### config.mk
export PLATFORM = asap7
export DESIGN_NAME = alu_cmd_sequencer
export DESIGN_NICKNAME = d
export VERILOG_FILES = /design/src/rtl/alu_pkg.sv /design/src/rtl/alu_cmd_sequencer.sv
export SDC_FILE = /design/constraint.sdc
export NUM_CORES = 1
export LEC_CHECK = 0
export ABC_AREA = 1
export BUFFER_PORTS_ARGS = -buffer_cell BUFx2_ASAP7_75t_R
export CAP_MARGIN = 40
export CORE_MARGIN = 1
export CORE_UTILIZATION = 54
export CORNER = WC
export CTS_CLUSTER_DIAMETER = 8
export CTS_CLUSTER_SIZE = 10
export DETAILED_ROUTE_END_ITERATION = 6
export HOLD_SLACK_MARGIN = 5.0
export PLACE_DENSITY = 0.93
export SYNTH_ARGS = -nofsm -noshare
export SYNTH_HDL_FRONTEND = slang
export SYNTH_SLANG_ARGS = --single-unit
### constraint.sdc
# times in ps, capacitances in fF
create_clock -name clk -period 384 [get_ports clk]
set_input_delay 0 -clock clk [delete_from_list [all_inputs] [get_ports clk]]
set_output_delay 0 -clock clk [all_outputs]
set_load 2 [all_outputs]
### src/rtl/alu_pkg.sv
// Shared opcode constants and FSM state encoding for the ALU
// command sequencer.
package alu_pkg;

  localparam logic [2:0] OP_ADD = 3'd0;
  localparam logic [2:0] OP_SUB = 3'd1;
  localparam logic [2:0] OP_AND = 3'd2;
  localparam logic [2:0] OP_OR  = 3'd3;
  localparam logic [2:0] OP_XOR = 3'd4;
  localparam logic [2:0] OP_MUL = 3'd5;
  localparam logic [2:0] OP_DIV = 3'd6;
  localparam logic [2:0] OP_NOP = 3'd7;

  localparam int CHAIN_BIT = 3;

  typedef enum logic [2:0] {
    LOAD_OP,
    LOAD_A,
    LOAD_B,
    EXEC,
    HOLD
  } state_t;

endpackage

### src/rtl/alu_cmd_sequencer.sv
// Nibble-stream command sequencer in front of the 4-bit ALU.
// Optional divide-by-zero flag: define ALU_DIV0_FLAG_EN.
module alu_cmd_sequencer
  import alu_pkg::*;
#(
  parameter int EXEC_CYCLES = 1
) (
  input  logic       clk,
  input  logic       rst,
  input  logic       in_valid,
  output logic       in_ready,
  input  logic [3:0] in_data,
  output logic [3:0] alu_a,
  output logic [3:0] alu_b,
  output logic [2:0] alu_sel,
  input  logic [7:0] alu_result,
  input  logic       alu_carry,
  input  logic       alu_zero,
  output logic       out_valid,
  input  logic       out_ready,
  output logic [7:0] out_result,
  output logic       out_carry,
`ifdef ALU_DIV0_FLAG_EN
  output logic       out_zero,
  output logic       out_div0,
`else
  output logic       out_zero,
`endif
  output logic       busy
);

  state_t     state;
  state_t     nxt;
  logic [1:0] cnt;
  logic [3:0] chain_reg;
  logic       accept;
  logic [7:0] cap_result;
  logic       cap_carry;
  logic       cap_zero;
  logic       cap_div0;

  assign accept = in_valid && in_ready;

  always_ff @(posedge clk) begin
    if (rst) state <= LOAD_OP;
    else     state <= nxt;
  end

  always_comb begin
    nxt = state;
    unique case (state)
      LOAD_OP:
        if (accept)
          nxt = in_data[CHAIN_BIT] ? LOAD_B : LOAD_A;
      LOAD_A:
        if (accept) nxt = LOAD_B;
      LOAD_B:
        if (accept) nxt = EXEC;
      EXEC:
        if (cnt == 2'd0) nxt = HOLD;
      HOLD:
        if (out_ready) nxt = LOAD_OP;
      default: nxt = LOAD_OP;
    endcase
  end

  always_comb begin
    in_ready  = 1'b0;
    out_valid = 1'b0;
    busy      = 1'b0;
    unique case (1'b1)
      state == LOAD_OP,
      state == LOAD_A,
      state == LOAD_B: in_ready = !rst;
      state == EXEC:   busy = 1'b1;
      state == HOLD: begin
        busy      = 1'b1;
        out_valid = !rst;
      end
      default: ;
    endcase
  end

  // Divide-by-zero override replaces whatever the ALU reports.
  always_comb begin
    cap_result = alu_result;
    cap_carry  = alu_carry;
    cap_zero   = alu_zero;
    cap_div0   = 1'b0;
`ifdef ALU_DIV0_FLAG_EN
    if (alu_sel == OP_DIV && alu_b == 4'h0) begin
      cap_result = 8'hFF;
      cap_carry  = 1'b0;
      cap_zero   = 1'b0;
      cap_div0   = 1'b1;
    end
`endif
  end

  always_ff @(posedge clk) begin
    if (rst) begin
      alu_a      <= 4'h0;
      alu_b      <= 4'h0;
      alu_sel    <= 3'd0;
      out_result <= 8'h00;
      out_carry  <= 1'b0;
      out_zero   <= 1'b0;
      chain_reg  <= 4'h0;
      cnt        <= 2'd0;
`ifdef ALU_DIV0_FLAG_EN
      out_div0   <= 1'b0;
`endif
    end else begin
      unique case (state)
        LOAD_OP:
          if (accept) begin
            alu_sel <= in_data[2:0];
            if (in_data[CHAIN_BIT]) alu_a <= chain_reg;
          end
        LOAD_A:
          if (accept) alu_a <= in_data;
        LOAD_B:
          if (accept) begin
            alu_b <= in_data;
            cnt   <= 2'(EXEC_CYCLES - 1);
          end
        EXEC:
          if (cnt == 2'd0) begin
            out_result <= cap_result;
            out_carry  <= cap_carry;
            out_zero   <= cap_zero;
            chain_reg  <= cap_result[3:0];
`ifdef ALU_DIV0_FLAG_EN
            out_div0   <= cap_div0;
`endif
          end else begin
            cnt <= cnt - 2'd1;
          end
        default: ;
      endcase
    end
  end

`ifndef ALU_DIV0_FLAG_EN
  logic unused_div0;
  assign unused_div0 = cap_div0;
`endif

endmodule

=== After elaboration in Yosys (flattened, before gate mapping) ===
Cells that the tools add are included.

* $add $sub $neg: 1
* Eq/ne operators: 11
* Mux-type cells: 17
* Reduce and logical (&&, ||, !) cells: 14

{| class="wikitable"
|+ Operators with widths
! cell !! number
|-
| 3-bit 2-to-1 mux || 5
|-
| 3-bit case mux with 5 select lines || 1
|-
| 4-bit 2-to-1 mux || 3
|-
| 2-bit != test, second input constant || 6
|-
| 4-bit case mux with 2 select lines || 1
|-
| 3-bit by 2-bit equality test with 1-bit output, second input constant || 2
|-
| 2-bit 2-to-1 mux || 3
|-
| 2-bit AND reduction || 3
|-
| 5-bit AND reduction || 1
|-
| 2-bit case mux with 2 select lines || 1
|-
| 4-bit AND reduction || 1
|-
| 2-bit nonzero test || 2
|-
| 3-bit by 1-bit equality test with 1-bit output, second input constant || 1
|-
| 3-bit equality test, second input constant || 1
|-
| 3-bit zero test || 1
|-
| 1-bit 2-to-1 mux || 3
|-
| 3-bit AND reduction || 1
|-
| 3-bit OR reduction || 1
|-
| 2-bit zero test || 1
|-
| 2-bit by 1-bit != test with 1-bit output, second input constant || 1
|-
| 2-bit OR reduction || 1
|-
| 2-bit by 1-bit subtractor with 2-bit output, second input constant || 1
|-
| 1-bit logical AND || 1
|-
| 1-bit zero test || 1
|}

* Register bits: 30
* Output and inout bits: 24
* Logic and storage cells: 52

=== Logic depth before layout (Yosys ltp) ===
Gate-level depths: netlist of run 1.

* Depth in word-level cells: 6
* Depth in mapped cells: 7
* Mapped depth without buffers: 6

=== Worst setup path after synthesis of run 1 ===
Ideal clock, no wire load.

* Kind: register to register
* Start: reg state[1]
* End: reg out_carry
* Library setup time: 28.2 ps
* Arrival: 335.2 ps
* Required time: 355.8 ps
* Setup slack: 20.6 ps
* Cell stages (with the launch flop): 7
* Buffers on the path: 1
* Clock period less this slack: 363.4 ps
* Cell sequence: DFFHQNx1 > NOR2x1 > NAND2x1 > NOR2x1 > BUFx6f > INVx3 > OA21x2

* Longest elaborated chain between the ends: 2

{| class="wikitable"
|+ Ends and longest elaborated chain
! what !! RTL line !! text
|-
| start: declaration || alu_cmd_sequencer.sv:32 || <nowiki>state_t state;</nowiki>
|-
| start signal: assignment || alu_cmd_sequencer.sv:46 || <nowiki>else state <= nxt;</nowiki>
|-
| 3-bit by 2-bit equality test with 1-bit output || alu_cmd_sequencer.sv:114 || <nowiki>unique case (state)</nowiki>
|-
| 2-bit AND reduction (no line) || - ||
|-
| end signal: assignment || alu_cmd_sequencer.sv:130 || <nowiki>out_carry <= cap_carry;</nowiki>
|-
| end: declaration || alu_cmd_sequencer.sv:22 || <nowiki>output logic out_carry,</nowiki>
|}

Every way passes these cells.
A chain may end at the register's enable or synchronous reset.

=== Worst setup path in the final report of run 1 ===
* Start: reg state[1]
* End: out busy

* Longest elaborated chain between the ends: 3

{| class="wikitable"
|+ Ends and longest elaborated chain
! what !! RTL line !! text
|-
| 3-bit by 2-bit equality test with 1-bit output / 3-bit equality test (equally long branches) || alu_cmd_sequencer.sv:75, alu_cmd_sequencer.sv:76 ||
|-
| 2-bit OR reduction (no line) (*) || - ||
|-
| 1-bit 2-to-1 mux (*) || alu_cmd_sequencer.sv:71 || <nowiki>unique case (1'b1)</nowiki>
|-
| end: declaration || alu_cmd_sequencer.sv:29 || <nowiki>output logic busy</nowiki>
|}

Every way passes the cells marked *; elsewhere a longest branch is shown, timed or not.

==> results_dict.tcl, run 1 <==
set metrics [dict create \
    status "finished, final reports clean" \
    whs_ps 7.28 \
    cts_tree "built" \
    slew_headroom 0.656 \
    max_stage_delay_ps 98 \
    place_area_um2 25.9 \
    synthTopCellsByCount "INVx1 (32), DFFHQNx1 (26), OAI21x1 (24), OA21x2 (21), AOI21x1 (12)" \
    rsz0062_at_grt "false" \
    synth_top_area_cell "DFFHQNx1" \
    r2r-end "alu_sel[0]" \
    worstMarginPinSlew_ps 110 \
    min_path_cells 5 \
    cp-start-kind "flip-flop" \
    clock-sinks 26 \
    max-cap-violations 0 \
    insertedDiodeCount 0 \
    syn_area_um2 21.5 \
    worstHoldStart "in_data[3]" \
    yosysTopAreaCellShare 0.352 \
    wl_um 481 \
    numPlacedInstances 260 \
    yosysMostFrequentCell "INVx1" \
    worstSetupEndpointType "primary output" \
    drive_above_1_share 0.530 \
    die_x_um 8.31 \
    p_sw_mw 0.0384 \
    grt-ovfl-total 0 \
    worstPathCellList "BUFx3 > NOR2x1 > NAND2x1 > BUFx3 > NAND2x1 > BUFx2" \
    hold_end "alu_b[3]" \
    clkPwrFrac 0.211 \
    cts.clk_slew.worst_paths_ps 69 \
    critPathMaxFanout 4 \
    path_delay_family "buffers and inverters" \
    max-clock-path-buffers 2 \
    grt_pass1_wl_um 790 \
    rr_startpoint "state[2]" \
    rr_worst_depth 6 \
    p_total_mw 0.126 \
    fin_crit_ps 369 \
    yosysUniqueCellTypes 23 \
    ys.flop_type "DFFHQNx1" \
    final_cell_area_um2 29.9 \
    first_pass_iters 4 \
    pre_cts_slack_ps 32.6 \
    worstPathRequired_ps 384 \
    power_frac_comb 0.263 \
    synth.area.top_cells "DFFHQNx1 (35%), OAI21x1 (13%), OA21x2 (10%)" \
    vias 1815 \
    core_area_um2 38.9 \
    finalCritPeriodShare 0.962 \
    slowest_stage "DFFHQNx1" \
    p_leak_nw 400 \
    drt-wirelength-per-cell_um 1.54 \
    syn_nets 189 \
    grt.total_usage 0.0916 \
    cts_buffers 3 \
    die_area_um2 69.1 \
    netSwitchingFraction 0.304 \
    hp-class "in2reg" \
    skew_ps 6.93 \
    setup_ws_ps 14.5 \
    fmax_mhz 2710 \
    ioPinCount 42 \
    crit_type "reg2out" \
    root_buffer "BUFx2" \
    arrival_ps 369 \
    remaining_drc_errors 0 \
    die_h_um 8.31 \
    clkLatencyLatePin_ps 76 \
    p_seq_frac 0.526 \
    r2r_setup_slack_ps 16 \
    nets 285 \
    post-route-util 0.768 \
    p_per_area_nw_per_um2 4240 \
    first_global_vias 1832 \
    grt_max_degree 16 \
    stdcell_count 312 \
    fp-row-count 23 \
    portBuffers 41 \
    htreeDepth 1 \
    seq_area_frac_synth 0.352 \
    initial_core_util 0.553 \
    hold_violations 0 \
    place_congestion 0.484 \
    avgSynthCellArea_um2 0.126 \
    vias_per_cell 5.82 \
    synth_seq_cells 26 \
    antenna_left 0 \
    setup_tns_ps 0 \
    synth_cells 171 \
    crit_buf_inv 3 \
    dp_hpwl_um 303 \
    setup-violations-final 0 \
    async_flop_share 0 \
    first_iter_violations 17 \
    ir_drop_v 0.00199 \
    area_growth_pct 38.8 \
    drv_slew 0 \
    synth_warnings 1 \
    power.internal_mw 0.0876 \
]
[worst min-delay path, stage by stage]
cell and delay [ps]:
BUFx2 23, BUFx2 28, BUFx2 29, NAND3x1 21, AOI21x1 15
[state kept, by name, summed over array words and instances (netlist names)]
signal      cells
alu_a           4
alu_b           4
alu_sel         3
cnt             2
out_carry       1
out_result      8
out_zero        1
state           3
[cells by family (layout without fill, tap and decap cells)]
group | after synthesis | in the layout | share of synthesized area
compound gates | 61 | 61 | 0.314
buf+inv | 44 | 139 | 0.113
simple gates | 40 | 40 | 0.221
flops | 26 | 26 | 0.352
[worst max path at each step]
stage                         from             to  slack [ps]  depth (start not counted)
after global placement    state[1]  out_result[7]          32                          6
after floorplan           state[1]      out_carry          21                          6
final                     state[1]           busy          15                          6
after global routing      state[0]      out_valid           2                          6
after CTS                 state[1]  out_result[3]           5                          7
after detailed placement  state[0]       alu_b[3]          33                          7
[per-layer routing]
metal,share of wire,routed length [µm],GRT usage,vias up
M4,0.087,42,0.0195,25
M6,0,0,0,0
M2,0.30,144,0.163,944
M3,0.56,270,0.222,111
M7,0,0,0,-
M5,0.048,23,0.0359,0
M1,-,-,-,735
[layout by cell type, fill, tap and decap left out, drive strengths merged]
master  synthesis  routed
OR2             1       1
OR3             2       2
OAI21          24      24
NAND3          12      12
NOR2           11      11
AOI21          12      12
AND2            4       4
BUF             7     101
OA211           2       2
NOR3            1       1
DFFHQN         26      26
AO21            2       2
OA21           21      21
INV            37      38
NAND2           9       9
[power by group through the flow]
stage               Sequential, mW  Combinational (mW)  Clock [mW]
floorplan                   0.0693              0.0188           0
global placement            0.0692              0.0259           0
detailed placement          0.0692              0.0261           0
CTS                         0.0664              0.0326      0.0268
global route                0.0666              0.0347      0.0281
finish                      0.0665              0.0333      0.0267
[layout make-up]
cell class | instances | area [µm²]
multi-input cells | 101 | 11.6
fillers | 183 | 9.04
flip-flops and latches | 26 | 7.58
repair buffers | 98 | 7.26
inverters | 37 | 1.76
well taps | 46 | 1.34
clock buffers | 3 | 0.219
clock inverters | 1 | 0.0729
[repair_timing]
| item | CTS | global route |
|---|---|---|
| hold buffers | 46 | 0 |
| endpoints found under the hold margin | 25 | 0 |
| gates resized for setup | 2 | 3 |
| setup endpoints to repair | 2 | 11 |
| setup buffers | 2 | 0 |
| pin swaps | 1 | 0 |
No activity file was read; power rests on OpenSTA's default activity.
==> run 2, diff against run 1 <==
--- a/config.mk
+++ b/config.mk
@@ -5,17 +5,17 @@
 export SDC_FILE = /design/constraint.sdc
 export NUM_CORES = 1
 export LEC_CHECK = 0
-export ABC_AREA = 1
+export ABC_AREA = 0
 export BUFFER_PORTS_ARGS = -buffer_cell BUFx2_ASAP7_75t_R
-export CAP_MARGIN = 40
+export CAP_MARGIN = 20
 export CORE_MARGIN = 1
-export CORE_UTILIZATION = 54
+export CORE_UTILIZATION = 53
 export CORNER = WC
 export CTS_CLUSTER_DIAMETER = 8
 export CTS_CLUSTER_SIZE = 10
 export DETAILED_ROUTE_END_ITERATION = 6
 export HOLD_SLACK_MARGIN = 5.0
-export PLACE_DENSITY = 0.93
+export PLACE_DENSITY = 0.92
 export SYNTH_ARGS = -nofsm -noshare
 export SYNTH_HDL_FRONTEND = slang
 export SYNTH_SLANG_ARGS = --single-unit
==> results_dict.tcl, run 2 <==
set metrics [dict create \
    setup_tns_ps 0 \
    p_sw_mw 0.0461 \
    first_pass_iters 2 \
    p_total_mw 0.150 \
    finalCritPeriodShare 0.972 \
    grtUsagem2 0.140 \
    fp-row-count 23 \
    grt.busiest_layer "M3" \
    synth_seq_cells 26 \
    dr_wl_m4_um 43 \
    worstMarginPinSlew_ps 123 \
    yosysUniqueCellTypes 24 \
    min_path_cells 4 \
    yosysMostFrequentCell "INVx1" \
    stdcell_count 275 \
    drv_slew 0 \
    slew_headroom 0.616 \
    drt-wirelength-per-cell_um 1.44 \
    clkPwrFrac 0.177 \
    setup-violations-final 0 \
    fmax_mhz 2680 \
    vias_per_cell 5.76 \
    synthAdderAreaFrac 0 \
    synth-simple-area-share 0.199 \
    die_x_um 8.34 \
    cts_tree "built" \
    hold_violations 0 \
    worstSetupEndpointType "flip-flop" \
    ir_drop_v 0.00221 \
    cts_buffers 3 \
    cts_setup_buffers 0 \
    worstPathRequired_ps 441 \
    layout_commonest_cell "BUFx2" \
    insertedDiodeCount 0 \
    clkLatencyLatePin_ps 76 \
    root_buffer "BUFx2" \
    grt_util_m3 0.158 \
    synth_comb_area_leader "buffers and inverters" \
    regMostFlops "out_result" \
    p_per_area_nw_per_um2 5880 \
    nets 248 \
    remaining_drc_errors 0 \
    power_frac_comb 0.319 \
    die_h_um 8.34 \
    crit_type "reg2reg" \
    rsz0062_at_grt "false" \
    core_area_um2 38.9 \
    vias 1584 \
    status "finished, final reports clean" \
    cts-resized-gates 0 \
    dp_hpwl_um 272 \
    grt.total_usage 0.0742 \
    rr_worst_depth 4 \
    largest_reg_flops 8 \
    first_iter_violations 37 \
    grt_max_degree 29 \
    area_growth_pct 19.7 \
    portBuffers 41 \
    synth_cells 175 \
    numPlacedInstances 238 \
    synth_top_area_cell "DFFHQNx1" \
    die_area_um2 69.5 \
    async_flop_share 0 \
    drive_above_1_share 0.515 \
    grt_pass1_wl_um 654 \
    final_cell_mix "BUFx2 (80), INVx1 (29), DFFHQNx1 (26)" \
    arrival_ps 430 \
    syn_area_um2 21.3 \
    critPathMaxFanout 9 \
    avgSynthCellArea_um2 0.122 \
    skew_ps 8.39 \
    yosysTopAreaCellShare 0.356 \
    max-clock-path-buffers 2 \
    first_global_vias 1572 \
    cts.clk_slew.worst_paths_ps 68 \
    ioPinCount 42 \
    largest_registers "out_result (8), alu_a (4), alu_b (4)" \
    initial_core_util 0.547 \
    fin_crit_ps 373 \
    seq_area_frac_synth 0.356 \
    wl_um 395 \
    synthTopCellsByCount "INVx1 (29), DFFHQNx1 (26), NAND2x1 (24), OA211x2 (21), BUFx3 (12)" \
    drt-m2-wl_um 136 \
    p_seq_frac 0.504 \
    clock-sinks 26 \
    m3_length_um 201 \
    synth_xor_area_frac 0 \
    cp-start-kind "flip-flop" \
    synth_warnings 1 \
    max-cap-violations 0 \
    htreeDepth 1 \
    netSwitchingFraction 0.307 \
    gr-usage-m4 0.0357 \
    syn_nets 193 \
    antenna_left 0 \
    synth_compound_area_frac 0.221 \
    hp-class "in2reg" \
    ys.flop_type "DFFHQNx1" \
    power.internal_mw 0.104 \
    place_congestion 0.515 \
    p_leak_nw 342 \
    synth.area.top_cells "DFFHQNx1 (36%), OA211x2 (12%), NAND2x1 (9.9%)" \
    grt-ovfl-total 0 \
    post-route-util 0.655 \
]
run 2: changes by cell type after synthesis, moves of 10 or more:
| cell | change |
|---|---|
| BUFx3 | +10 |
| NAND2x1 | +17 |
| NAND3x1 | -11 |
| OA211x2 | +19 |
| OA21x2 | -13 |
| OAI21x1 | -24 |
run 2: routing by layer:
layer  up-vias  part of all wire
M1         659                 -
M2         814              0.34
M3          87              0.51
M4          24              0.11
M5           0             0.035
M6           0                 0
M7           -                 0
run 2: through the flow:
stage	instance area (µm²)	setup WS, ps	hold WS [ps]
2_1_floorplan	21.3	39.1	20.1
3_3_place_gp	22.8	26.1	46.2
3_5_place_dp	22.8	24.5	46.5
4_1_cts	25.5	11.8	5.10
5_1_grt	25.5	2.54	5.04
6_report	25.5	10.8	6.23
run 2: cell type report:
| class | instances | area [µm²] |
|---|---|---|
| repair buffers | 79 | 5.85 |
| fillers | 211 | 13.4 |
| multi-input cells | 89 | 8.95 |
| well taps | 46 | 1.34 |
| clock buffers | 3 | 0.219 |
| inverters | 31 | 1.47 |
| clock inverters | 1 | 0.0729 |
| flip-flops and latches | 26 | 7.58 |
run 2: path summary, 6_finish.rpt:
check,from,slack [ps],to
max reg2reg,state[2],11,alu_b[2]
max,state[2],11,alu_b[2]
min,rst,6,state[2]
min reg2reg,cnt[1],102,cnt[1]
run 2: worst max-delay path: stages (launching register included):
cell	delay [ps]
DFFHQNx1	134
INVx6	26
OR5x1	118
NAND2x1	31
OA211x2	43
run 2: timing repair:
| action | 4_1_cts | 5_1_grt |
|---|---|---|
| endpoints found under the setup margin | 0 | 0 |
| endpoints found under the hold margin | 26 | 0 |
| hold buffers | 33 | 0 |
run 2: logic make-up after synthesis:
kind of cell	after synthesis
DFF	26
AOI/OAI and AO/OA	43
and+or+nand+nor	46
buffers and inverters	60
run 2: power groups by stage:
| stage | clock network (mW) | registers [mW] | logic, mW |
|---|---|---|---|
| floorplan | 0 | 0.0771 | 0.0420 |
| global placement | 0 | 0.0780 | 0.0428 |
| detailed placement | 0 | 0.0781 | 0.0432 |
| CTS | 0.0267 | 0.0755 | 0.0478 |
| global route | 0.0290 | 0.0759 | 0.0502 |
| finish | 0.0266 | 0.0755 | 0.0478 |
